`src/rtl/mem_port_arbiter.sv`:
```
// Arbitrates fetch and data ports onto a single-port word memory, one access per three cycles.
// Optional MEM_ARB_RR_EN selects round-robin tie-breaking; default is fixed data priority.
//
// state  | meaning
// IDLE   | sample requests, issue grant, latch command
// ACCESS | read or write strobe asserted for one cycle
// RESP   | memory data valid; capture it and pulse done into next IDLE
module mem_port_arbiter #(
  parameter int DATA_W = 16,
  parameter int ADDR_W = 16,
  parameter int DEPTH  = 256
) (
  input  logic              clock,
  input  logic              reset_n,
  input  logic              if_req,
  input  logic [ADDR_W-1:0] if_addr,
  output logic              if_gnt,
  output logic              if_done,
  output logic [DATA_W-1:0] if_rdata,
  output logic              if_err,
  input  logic              d_req,
  input  logic              d_we,
  input  logic [ADDR_W-1:0] d_addr,
  input  logic [DATA_W-1:0] d_wdata,
  output logic              d_gnt,
  output logic              d_done,
  output logic [DATA_W-1:0] d_rdata,
  output logic              d_err,
  output logic              mem_read,
  output logic              mem_write,
  output logic [ADDR_W-1:0] mem_addr,
  output logic [DATA_W-1:0] mem_wdata,
  input  logic [DATA_W-1:0] mem_rdata,
  output logic              busy
);

  typedef enum logic [1:0] {IDLE, ACCESS, RESP} state_t;

  // one extra bit so DEPTH == 2**ADDR_W still compares correctly
  localparam logic [ADDR_W:0] DEPTH_EXT = (ADDR_W+1)'(DEPTH);

  state_t              state_q, state_d;
  logic                we_q, we_d;
  logic                port_d_q, port_d_d;
  logic                range_ok_q, range_ok_d;
  logic                mem_read_q, mem_read_d;
  logic                mem_write_q, mem_write_d;
  logic [ADDR_W-1:0]   mem_addr_q, mem_addr_d;
  logic [DATA_W-1:0]   mem_wdata_q, mem_wdata_d;
  logic                if_done_q, if_done_d;
  logic                if_err_q, if_err_d;
  logic [DATA_W-1:0]   if_rdata_q, if_rdata_d;
  logic                d_done_q, d_done_d;
  logic                d_err_q, d_err_d;
  logic [DATA_W-1:0]   d_rdata_q, d_rdata_d;

  logic                idle_ok;
  logic                prefer_d;
  logic [ADDR_W-1:0]   sel_addr;
  logic                sel_we;
  logic                sel_in_range;

`ifdef MEM_ARB_RR_EN
  logic rr_ptr_q, rr_ptr_d;  // 1: data wins the next tie

  always_comb begin
    rr_ptr_d = rr_ptr_q;
    if (if_gnt)     rr_ptr_d = 1'b1;
    else if (d_gnt) rr_ptr_d = 1'b0;
  end

  always_ff @(posedge clock) begin
    if (!reset_n) rr_ptr_q <= 1'b1;
    else          rr_ptr_q <= rr_ptr_d;
  end

  assign prefer_d = rr_ptr_q;
`else
  assign prefer_d = 1'b1;
`endif

  assign idle_ok = (state_q == IDLE) && reset_n;
  assign d_gnt   = idle_ok && d_req && (prefer_d || !if_req);
  assign if_gnt  = idle_ok && if_req && !d_gnt;

  always_comb begin
    state_d      = state_q;
    we_d         = we_q;
    port_d_d     = port_d_q;
    range_ok_d   = range_ok_q;
    mem_read_d   = 1'b0;
    mem_write_d  = 1'b0;
    mem_addr_d   = mem_addr_q;
    mem_wdata_d  = mem_wdata_q;
    if_done_d    = 1'b0;
    if_err_d     = 1'b0;
    if_rdata_d   = if_rdata_q;
    d_done_d     = 1'b0;
    d_err_d      = 1'b0;
    d_rdata_d    = d_rdata_q;
    sel_addr     = d_gnt ? d_addr : if_addr;
    sel_we       = d_gnt && d_we;
    sel_in_range = ({1'b0, sel_addr} < DEPTH_EXT);

    case (state_q)
      IDLE: begin
        if (d_gnt || if_gnt) begin
          we_d        = sel_we;
          port_d_d    = d_gnt;
          range_ok_d  = sel_in_range;
          mem_addr_d  = sel_addr;
          mem_read_d  = !sel_we && sel_in_range;
          mem_write_d = sel_we && sel_in_range;
          if (sel_we) mem_wdata_d = d_wdata;
          state_d     = ACCESS;
        end
      end
      ACCESS: state_d = RESP;
      RESP: begin
        state_d = IDLE;
        if (port_d_q) begin
          d_done_d = 1'b1;
          d_err_d  = !range_ok_q;
          if (!we_q) d_rdata_d = range_ok_q ? mem_rdata : '0;
        end else begin
          if_done_d = 1'b1;
          if_err_d  = !range_ok_q;
          if (!we_q) if_rdata_d = range_ok_q ? mem_rdata : '0;
        end
      end
      default: state_d = IDLE;
    endcase
  end

  always_ff @(posedge clock) begin
    if (!reset_n) begin
      state_q     <= IDLE;
      we_q        <= 1'b0;
      port_d_q    <= 1'b0;
      range_ok_q  <= 1'b0;
      mem_read_q  <= 1'b0;
      mem_write_q <= 1'b0;
      mem_addr_q  <= '0;
      mem_wdata_q <= '0;
      if_done_q   <= 1'b0;
      if_err_q    <= 1'b0;
      if_rdata_q  <= '0;
      d_done_q    <= 1'b0;
      d_err_q     <= 1'b0;
      d_rdata_q   <= '0;
    end else begin
      state_q     <= state_d;
      we_q        <= we_d;
      port_d_q    <= port_d_d;
      range_ok_q  <= range_ok_d;
      mem_read_q  <= mem_read_d;
      mem_write_q <= mem_write_d;
      mem_addr_q  <= mem_addr_d;
      mem_wdata_q <= mem_wdata_d;
      if_done_q   <= if_done_d;
      if_err_q    <= if_err_d;
      if_rdata_q  <= if_rdata_d;
      d_done_q    <= d_done_d;
      d_err_q     <= d_err_d;
      d_rdata_q   <= d_rdata_d;
    end
  end

  assign mem_read  = mem_read_q;
  assign mem_write = mem_write_q;
  assign mem_addr  = mem_addr_q;
  assign mem_wdata = mem_wdata_q;
  assign if_done   = if_done_q;
  assign if_err    = if_err_q;
  assign if_rdata  = if_rdata_q;
  assign d_done    = d_done_q;
  assign d_err     = d_err_q;
  assign d_rdata   = d_rdata_q;
  assign busy      = (state_q != IDLE);

endmodule

```
`config.mk`:
```
export PLATFORM = asap7
export DESIGN_NAME = mem_port_arbiter
export DESIGN_NICKNAME = d
export VERILOG_FILES = /design/src/rtl/mem_port_arbiter.sv
export SDC_FILE = /design/constraint.sdc
export NUM_CORES = 1
export LEC_CHECK = 0
export ABC_AREA = 1
export BUFFER_PORTS_ARGS = -buffer_cell BUFx2_ASAP7_75t_R
export CORE_UTILIZATION = 47
export CORNER = BC
export CTS_BUF_LIST = BUFx4_ASAP7_75t_R BUFx8_ASAP7_75t_R
export DETAILED_ROUTE_END_ITERATION = 10
export PLACE_DENSITY_LB_ADDON = 0.1
export SLEW_MARGIN = 15
export SYNTH_ARGS = -nofsm -noshare
export SYNTH_HDL_FRONTEND = slang
export SYNTH_SLANG_ARGS = --single-unit
```
`constraint.sdc`:
```
# times in ps, capacitances in fF
create_clock -name clock -period 170 [get_ports clock]
set_clock_uncertainty 10 [all_clocks]
set_input_delay 8.5 -clock clock [delete_from_list [all_inputs] [get_ports clock]]
set_output_delay 8.5 -clock clock [all_outputs]
set_load 3 [all_outputs]
```
==> Word-level counts from Yosys, hierarchy flattened <==
Index checks and enable logic that the tools add are counted.
{ "classes": {"n_lt_le_gt_ge": 1, "n_eq_ne": 3, "mux": 6, "bitwise_logic": 4, "n_reduce_logical": 21} }
{ "ops": {"columns": ["operator", "count"], "rows": [
  ["two-way mux 16 bit", 2],
  ["less-than comparator 16 x 9 -> 1 bit (second input constant)", 1],
  ["AND reduction 3 bit", 5],
  ["logical AND 1 bit", 7],
  ["NOT 1 bit", 4],
  ["case mux 2 bit (2 select lines)", 1],
  ["AND reduction 2 bit", 2],
  ["zero test 1 bit", 3],
  ["OR reduction 3 bit", 1],
  ["equality test 2 x 1 -> 1 bit (second input constant)", 1],
  ["equality test 2 bit (second input constant)", 1],
  ["zero test 2 bit", 1],
  ["two-way mux 1 bit", 2],
  ["two-way mux 2 bit", 1],
  ["inequality test 2 x 1 -> 1 bit (second input constant)", 1],
  ["nonzero test 2 bit", 1],
  ["logical OR 1 bit", 1]
]} }
{ "totals": {"register_bits": 75, "in_bits": 69, "output_inout_bits": 73} }

==> Longest topological paths before layout <==
Gate-level depths: netlist of the first run.
{ "depth": {"word_depth": 8, "mapped_depth": 10} }

==> Worst setup path before layout of the first run <==
Ideal clock, no wire load.
{ "synth_timing": {"path_type": "register to register", "from": "reg state_q[0]", "to": "reg range_ok_q", "t_arrival_ps": 185.6, "required_time_ps": 149.4, "slack_ps": -36.2, "path_stages_with_launch": 10, "n_path_buf": 1, "period_less_slack_ps": 206.2, "path_cell_list": "DFFHQNx1 -> NAND2x2 -> NOR2x2 -> NAND2x2 -> BUFx6f -> OAI21x1 -> NAND2x2 -> NOR2x2 -> NAND3x2 -> AOI21x1"} }
{ "synth_via": {"elab_chain_len": 7, "word_cells_on_any_way": 10, "classes_between": "order compare (1); mux (1); reduce/logical (8)"} }
{ "synth_rtl": {"columns": ["item", "line", "text"], "rows": [
  ["start: declaration", "42", "state_t state_q, state_d;"],
  ["start signal: assignment", "152", "state_q <= state_d;"],
  ["zero test 2 bit *", "82, 105", null],
  ["branches (longest 6 deep; another with less-than comparator 16 x 9 -> 1 bit)", null, null],
  ["end signal: assignment", "155", "range_ok_q <= range_ok_d;"],
  ["end: declaration", "45", "logic range_ok_q, range_ok_d;"]
]} }
Mark *: on every way between the ends.
A chain may end at the register's enable or synchronous reset.

==> Final worst setup path of the first run <==
{ "layout_timing": {"from": "reg state_q[1]", "to": "reg mem_addr_q[5], in the netlist mem_addr[5]"} }
{ "layout_via": {"elab_chain_len": 7, "word_cells_on_any_way": 9, "classes_between": "mux (1); reduce/logical (8)"} }
{ "layout_rtl": {"columns": ["item", "line", "text"], "rows": [
  ["zero test 2 bit *", "82, 105", null],
  ["logical AND 1 bit", "82", "assign idle_ok = (state_q == IDLE) && reset_n;"],
  ["logical AND 1 bit", "83", "assign d_gnt = idle_ok && d_req && (prefer_d || !if_req);"],
  ["zero test 1 bit", "84", "assign if_gnt = idle_ok && if_req && !d_gnt;"],
  ["logical AND 1 bit", "84", null],
  ["logical OR 1 bit", "107", "if (d_gnt || if_gnt) begin"],
  ["AND reduction 2 bit (no line)", null, null],
  ["end signal: assignment", "158", "mem_addr_q <= mem_addr_d;"],
  ["end: declaration", "48", "logic [ADDR_W-1:0] mem_addr_q, mem_addr_d;"]
]} }
Mark *: on every way between the ends. The rest lies on a longest branch, timed or not.

==> metrics, run 1 <==
Setup CP Type=reg -> reg; CTS tree=done; Worst Tran Pin Value=60.3 ps; DR WL/cell=1.71 um; Final Hold Slack=0.523 ps; fin crit period=202 ps; die area=149 um^2; GR Overflow Total=0; post-synthesis cell count=380; Inserted Diodes=0; Num CTS Buffers=9; HP Class=in -> reg; Root Buffer=BUFx4; DR iter-0 viols=94; core footprint=101 um^2; number of global-route vias before repair=4580; fmax=4960 MHz; Starting Density=48.4%; First-pass DRT Iterations=3; drt total wl=1370 um; Via Count=4713; sequential fraction of the synthesis area=44.6%; GP Congestion=0.528; Syn Std Cell Area=49.1 um^2; first-pass GRT wire length=2040 um; Rows=37; failing checks=setup timing; Nets=791; post-synth cell types=28; syn avg cell area=0.129 um^2; required time of the critical path=196 ps; final setup TNS=-1017 ps; fin crit share=119%; clock buffer depth=2; Final WS setup=-31.8 ps; synth-to-layout area growth=59.6%; Final Hold Fails=0; Reg clk slew, reported paths=18 ps; Routed Antenna Nets=0; Final setup viols=71; crit-path max FO=7; P_leak=0.0515 uW; Mapped Nets=449; Arr. time, crit path=227 ps; I/O pin cnt=142; share of cells above drive strength 1=64.7%; maximum vdd drop=8.36 mV; max-cap violations=0; Worst slew margin=81.2%; die height=12.2 um; GRT Resource Usage Total=10.5%; Clk Latency, worst-skew pair=46 ps; Design Area, Final=78.3 um^2; pwr dens=20800 nW/um^2; warnings from Yosys=1; routed wl M3=701 um; placed cell areas=62.5 um^2; dpl hpwl=834 um; fillers=482; die width=12.2 um; PortBufs=141; #FFs+latches synth=75; wire length on M4=137 um; fin cells=799; largest net degree at the start of global routing=38; H-Tree Depth=3; Setup crit start kind=register; RSZ-0062 raised after global routing=yes; Post-Place Cells=604; DR DRC count=0; post-DR vias/cell=5.90; commonest non-fill, non-tap cell in the layout=BUFx2; clock net sink count=75; most frequent cells in the layout=BUFx2 (302), INVx1 (84), DFFHQNx1 (74); final core occ=77.2%; status=finished with violations; WL M2=442 um; critical path capture point type=register; Max Slew Vio Count=0
[where the power goes]
part	switching, uW	internal [uW]
registers	16.5	727
logic	237	266
clock network	241	142
total	495	1130
[timing repair]
action	in CTS	in global routing
setup buffers	14	3
setup endpoints to repair	70	72
resized for setup	22	4
cloned	2	1
endpoints found under the hold margin	69	24
pin swaps	23	14
hold buffers	129	34
[flip-flops by register name, indices dropped and copies added, names as in the netlist]
register and flops:
d_rdata 16, if_rdata 16, mem_addr 16, mem_wdata 16
state_q 2, d_done 1, d_err 1, if_done 1
if_err 1, mem_read 1, mem_write 1, port_d_q 1
range_ok_q 1, we_q 1
[per-stage QoR]
step	worst slack, ps	total power [uW]
2_1_floorplan	-32.5	1020
3_3_place_gp	-17.7	1140
3_5_place_dp	-20.9	1140
4_1_cts	-24.9	1600
5_1_grt	-35.5	1670
6_report	-31.8	1630
[worst paths after layout]
path	end	cells after the start	slack [ps]	start
min	mem_addr[7]	5	0.5	d_req
max reg2reg	mem_addr[5]	8	-32	state_q[1]
max	mem_addr[5]	8	-32	state_q[1]
min reg2reg	if_done	1	31	port_d_q
[metal layers]
layer | up-vias | global-route usage [%] | share of wire (%)
M7 | - | 0 | 0
M6 | 0 | 0 | 0
M5 | 0 | 4.62 | 6.4
M4 | 98 | 3.93 | 10
M3 | 311 | 22.0 | 51
M2 | 2394 | 20.8 | 32
M1 | 1910 | - | -
[logic make-up (layout without fill, tap and decap cells)]
| logic type | after synthesis | count (layout) | share of synthesized area, % |
|---|---|---|---|
| AO/OA/AOI/OAI | 151 | 151 | 32.3 |
| AND/OR/NAND/NOR | 42 | 42 | 10.3 |
| flip-flops | 75 | 75 | 44.6 |
| buffers and inverters | 112 | 457 | 12.9 |
[worst max-delay path, stage by stage (launching register included)]
cell and delay (ps):
DFFHQNx1 48, NAND2x2 18, NOR2x2 13, BUFx6f 16
NAND2x2 12, AND2x4 26, BUFx4 26, NAND2x1 10
AOI21x1 9
[synthesized netlist by cell type]
cell type  instances  area [um^2]
INVx1             87         3.81
BUFx2             12        0.875
BUFx4f             1        0.117
BUFx4              1        0.102
AND2x2             3        0.262
AND2x4             1        0.146
NOR2x1             2        0.175
AO32x1             1        0.117
NAND3x1            2        0.321
INVx5              1        0.102
BUFx12f            1        0.262
NAND2x2            7         1.02
OAI21x1           19         2.22
INVx4              1       0.0875
NAND2x1           13         1.14
OR4x2              2        0.233
BUFx3              2        0.175
OA211x2           32         3.73
AOI21x1           17         1.98
OA21x2            39         3.98
AO21x1            42         3.67
NOR2x2             5        0.729
AOI22x1            1        0.146
AND3x1             5        0.437
INVx2              1       0.0583
DFFHQNx1          75         21.9
BUFx6f             5        0.729
NAND3x2            2        0.583
[area by class of cell]
| class | count | area, um^2 | area share [%] |
|---|---|---|---|
| inverters | 90 | 4.14 | 5.29 |
| clock inverters | 5 | 0.379 | 0.484 |
| well taps | 74 | 2.16 | 2.75 |
| flip-flops and latches | 75 | 21.9 | 27.9 |
| repair buffers | 352 | 27.6 | 35.2 |
| clock buffers | 9 | 0.919 | 1.17 |
| repair inverters | 1 | 0.102 | 0.130 |
| multi-input cells | 193 | 21.2 | 27.0 |
(Power assumes the default switching activity.)
==> run 2, diff against run 1 <==
- CAP_MARGIN: not set -> 20
- CORE_MARGIN: not set -> 1.2
==> run 2 against run 1 <==
- the run still ends with setup timing unresolved
- worst setup slack improved by 2.7 ps
- total power rose by 4.7%
- routed wire length rose by 6.4%
- worst hold slack improved by 0.97 ps
- design area rose by 2.1%
- first-iteration DRC count fell by 16%
- flip-flop and latch count did not move
- critical endpoint is now mem_addr[1]
- largest cell class unchanged
==> metrics, run 2 (same netlist as run 1, synthesis figures left out) <==
Max Slew Vio Count=0 (unchanged); WL M2=477 um (+7.9%); highest routed metal layer=M5; DR WL/cell=1.78 um (+3.9%); Design Area, Final=80.0 um^2 (+2.1%); GRT Resource Usage Total=9.89% (-0.61 points); Inserted Diodes=0 (unchanged); DR DRC count=0 (unchanged); I/O pin cnt=142 (unchanged); PortBufs=141 (unchanged); GR Overflow Total=0 (unchanged); clock net sink count=75 (unchanged); crit-path max FO=7 (unchanged); placed cell areas=62.7 um^2 (+0.28%); Setup CP Type=reg -> reg; drt total wl=1460 um (+6.4%); dpl hpwl=844 um (+1.3%); Num CTS Buffers=9 (unchanged); Root Buffer=BUFx4; clock buffer depth=2 (unchanged); Rows=37 (unchanged); commonest non-fill, non-tap cell in the layout=BUFx2; First-pass DRT Iterations=3 (unchanged); Reg clk slew, reported paths=18 ps (about the same); fin cells=818 (+2.4%); first-pass GRT wire length=2070 um (+1.6%); die area=159 um^2 (+6.7%); required time of the critical path=195 ps (about the same); wire length on M4=143 um (+4.4%); DR iter-0 viols=79 (-16%); maximum vdd drop=9.27 mV (+11%); Worst slew margin=83.7% (+2.5 points); HP Class=in -> reg; die height=12.6 um (+3.3%); share of cells above drive strength 1=65.3% (+0.63 points); GP Congestion=0.547 (+3.6%); failing checks=setup timing; Final Hold Fails=0 (unchanged); core footprint=101 um^2 (unchanged); final setup TNS=-1409 ps (-392 ps); fin crit share=117% (-1.6 points); Nets=808 (+2.1%); synth-to-layout area growth=63.0%; pwr dens=21300 nW/um^2 (+2.6%); Clk Latency, worst-skew pair=46 ps (about the same); fmax=5020 MHz (+1.4%); CTS tree=done; max-cap violations=0 (unchanged); P_leak=0.0528 uW (+2.5%); H-Tree Depth=3 (unchanged); Routed Antenna Nets=0 (unchanged); most frequent CP cell=NAND2x2; fin crit period=199 ps (-2.73 ps); largest net degree at the start of global routing=33 (-13%); Final setup viols=70 (-1.4%); CP max stage cell=DFFHQNx2; Starting Density=48.4% (unchanged); critical path's largest stage delay=49 ps (about the same); Final WS setup=-29.1 ps (+2.73 ps); critical path capture point type=register; CP cell instances=NAND2x2 > NOR2x2 > BUFx6f > NAND2x2 > AND2x4 > INVx6 > OA21x2 > OAI21x1 > AOI21x1; number of global-route vias before repair=4419 (-3.5%); routed wl M3=759 um (+8.3%); Worst Tran Pin Value=52.2 ps (-8.07 ps); Via Count=4880 (+3.5%); Setup crit start kind=register; Arr. time, crit path=224 ps (-4 ps); most frequent cells in the layout=BUFx2 (317), INVx1 (84), DFFHQNx1 (74); Post-Place Cells=606 (+0.33%); die width=12.6 um (+3.3%); RSZ-0062 raised after global routing=yes; reg2reg setup slack=-29 ps (+3 ps); status=finished with violations; fillers=480 (-0.41%); dpl ws=-20.4 ps (+0.473 ps); post-DR vias/cell=5.97 (+1.1%)
-- run 2: worst paths after layout --
kind / cells past startpoint / from / endpoint
setup / recovery: 9 / state_q[0] / mem_addr[1]
hold / removal: 6 / if_addr[3] / mem_addr[3]
setup reg to reg: 9 / state_q[0] / mem_addr[1]
hold reg to reg: 1 / range_ok_q / if_err
-- run 2: metrics by stage --
stage,hold slack (ps),util (%),power [uW]
6_report,1.49,78.9,1710
5_1_grt,0.717,78.9,1750
4_1_cts,-13.8,74.2,1660
3_5_place_dp,14.7,61.8,1150
3_3_place_gp,14.4,61.8,1140
2_1_floorplan,0.715,-,1020
-- run 2: worst max-delay path, delay by kind of cell (launching register included) --
family                 cells  cell delay, ps
AOI/OAI and AO/OA          3              38
buffers and inverters      2              24
and+or+nand+nor            4              63
DFF                        1              49
-- run 2: final cells by class --
| cell class | instances | area (um^2) | area share [%] |
|---|---|---|---|
| Timing Repair Buffer | 368 | 28.9 | 36.1 |
| Multi-Input combinational cell | 193 | 21.0 | 26.2 |
| Inverter | 90 | 4.20 | 5.25 |
| Clock inverter | 4 | 0.292 | 0.365 |
| Tap cell | 74 | 2.16 | 2.70 |
| Timing Repair inverter | 2 | 0.219 | 0.273 |
| Clock buffer | 12 | 1.37 | 1.71 |
| Sequential cell | 75 | 21.9 | 27.4 |
-- run 2: where the power goes --
| group | leakage (uW) | switching [uW] | internal [uW] |
|---|---|---|---|
| registers | 0.0123 | 16.2 | 726 |
| logic | 0.0392 | 241 | 274 |
| clock network | 0.00126 | 244 | 204 |
-- run 2: layer usage --
metal	GRT usage, %	vias to the layer above
M6	0	0
M1	-	1947
M4	4.00	91
M2	20.0	2523
M7	0	-
M3	20.3	319
M5	3.97	0
-- run 2: timing repair --
item,4_1_cts,5_1_grt
hold endpoints to repair,70,27
endpoints found under the setup margin,70,71
gates cloned,2,3
gates resized for setup,23,10
pin swaps,7,14
hold buffers,128,50
setup buffers,7,7
==> run 3, diff against run 2 <==
- HOLD_SLACK_MARGIN: not set -> 15.0
- SLEW_MARGIN: 15 -> not set
==> run 3 against run 2 <==
- the flow still finishes with violations (setup timing)
- combinational power is 12% higher
- maximum frequency rose by 0.20%
- non-clock buffer count is 83 higher
- sequential power about the same
- final cell count up 10%
- total power is 3.9% higher
- critical path type unchanged
- highest routed layer is now M7
==> metrics, run 3 (same netlist as run 1, synthesis figures left out) <==
dpl hpwl=844 um (unchanged); Reg clk slew, reported paths=19 ps (about the same); fin crit share=117% (-0.23 points); first-pass GRT wire length=2070 um (-0.19%); Inserted Diodes=0 (unchanged); fmax=5030 MHz (+0.20%); RSZ-0062 raised after global routing=yes; required time of the critical path=199 ps (+5 ps); Routed Antenna Nets=0 (unchanged); GP Congestion=0.547 (unchanged); P_leak=0.0572 uW (+8.3%); most frequent cells in the layout=BUFx2 (396), INVx1 (84), DFFHQNx1 (74); Setup crit start kind=register; Starting Density=48.4% (unchanged); DR iter-0 viols=89 (+13%); share of cells above drive strength 1=68.9% (+3.6 points); final core occ=85.3% (+6.4 points); Rows=37 (unchanged); Worst Tran Pin Value=50.3 ps (-1.87 ps); Final Hold Slack=16.4 ps (+14.9 ps); Final setup viols=70 (unchanged); number of global-route vias before repair=4515 (+2.2%); drt total wl=1780 um (+22%); First-pass DRT Iterations=4 (+1); DR WL/cell=1.97 um (+11%); post-DR vias/cell=6.13 (+2.7%); fin crit period=199 ps (-0.399 ps); synth-to-layout area growth=76.3%; Nets=891 (+10%); WL M2=568 um (+19%); GR Overflow Total=0 (unchanged); status=finished with violations; HP Class=in -> reg; Final WS setup=-28.7 ps (+0.399 ps); Clk Latency, worst-skew pair=48 ps (+2 ps); crit-path max FO=6 (-1); largest net degree at the start of global routing=33 (unchanged); routed wl M3=914 um (+20%); Num CTS Buffers=9 (unchanged); clock buffer depth=2 (unchanged); clock net sink count=75 (unchanged); core footprint=101 um^2 (unchanged); Root Buffer=BUFx4; die height=12.6 um (unchanged); Via Count=5520 (+13%); Worst slew margin=84.3% (+0.59 points); Arr. time, crit path=228 ps (+4 ps); DR DRC count=0 (unchanged); Final Hold Fails=0 (unchanged); die width=12.6 um (unchanged); H-Tree Depth=3 (unchanged); wire length on M4=200 um (+40%); Setup CP Type=reg -> reg; maximum vdd drop=9.56 mV (+3.2%); GRT Resource Usage Total=9.80% (-0.091 points); critical path capture point type=register; PortBufs=141 (unchanged); max-cap violations=0 (unchanged); failing checks=setup timing; Max Slew Vio Count=0 (unchanged); commonest non-fill, non-tap cell in the layout=BUFx2; pwr dens=20500 nW/um^2 (-3.9%); CTS tree=done; I/O pin cnt=142 (unchanged); die area=159 um^2 (unchanged)
run 3: cell types whose count changed in the layout (fill, tap and decap cells not counted):
cell     previous run  this run
BUFx2             317       396
BUFx6f             18        24
BUFx4f              3         0
AND3x2              1         0
AND3x4              0         1
BUFx3              29        30
NAND2x1            13        12
NAND2x2             7         8
run 3: through the flow:
stage                     cell area, um^2  setup TNS [ps]  total power, uW  worst slack [ps]  std cells
after detailed placement             62.7            -871             1150             -20.4        606
final                                86.5           -1212             1770             -28.7        901
after global routing                 86.5           -1420             1810             -33.5        901
after floorplan                      49.2           -1150             1020             -32.5        380
after CTS                            75.2           -1051             1660             -24.4        759
after global placement               62.7            -781             1140             -17.1        606
run 3: routing by layer:
| layer | global-route usage (%) | share of wire (%) | vias up |
|---|---|---|---|
| M1 | - | - | 2112 |
| M2 | 19.5 | 32 | 2857 |
| M3 | 19.8 | 51 | 448 |
| M4 | 4.15 | 11 | 99 |
| M5 | 4.50 | 5.0 | 2 |
| M6 | 0 | 0.056 | 2 |
| M7 | 0 | 0.17 | - |
run 3: final timing paths:
check                           startpoint      endpoint  slack (ps)  depth (start not counted)
worst min-delay path            d_addr[10]  mem_addr[10]          16                          7
worst max-delay path            state_q[0]  mem_addr[13]         -29                          9
worst max register to register  state_q[0]  mem_addr[13]         -29                          9
worst min register to register  range_ok_q        if_err          32                          1
run 3: power by group:
part           leakage, uW  internal [uW]  switching, uW
Sequential          0.0123            726           18.0
Combinational       0.0436            313            264
Clock              0.00126            204            246
run 3: cell type report:
cell class	count	area, um^2
Fill cell	367	14.9
Clock inverter	4	0.292
Inverter	90	4.20
Clock buffer	12	1.37
Timing Repair inverter	2	0.219
Tap cell	74	2.16
Timing Repair Buffer	451	35.3
Sequential cell	75	21.9
Multi-Input combinational cell	193	21.1
run 3: critical path, cell delays in order (launching register included):
cell and delay, ps:
DFFHQNx2 49, NAND2x2 11, NOR2x2 11, BUFx6f 15
NAND2x2 9, AND2x4 23, BUFx6f 16, BUFx12f 13
AO21x1 18, AOI21x1 11
run 3: what timing repair did:
item	CTS	global route
pin swaps	7	21
setup endpoints to repair	70	71
cloned	2	3
gates resized for setup	23	18
endpoints found under the hold margin	73	37
setup buffers	7	11
hold buffers	128	129
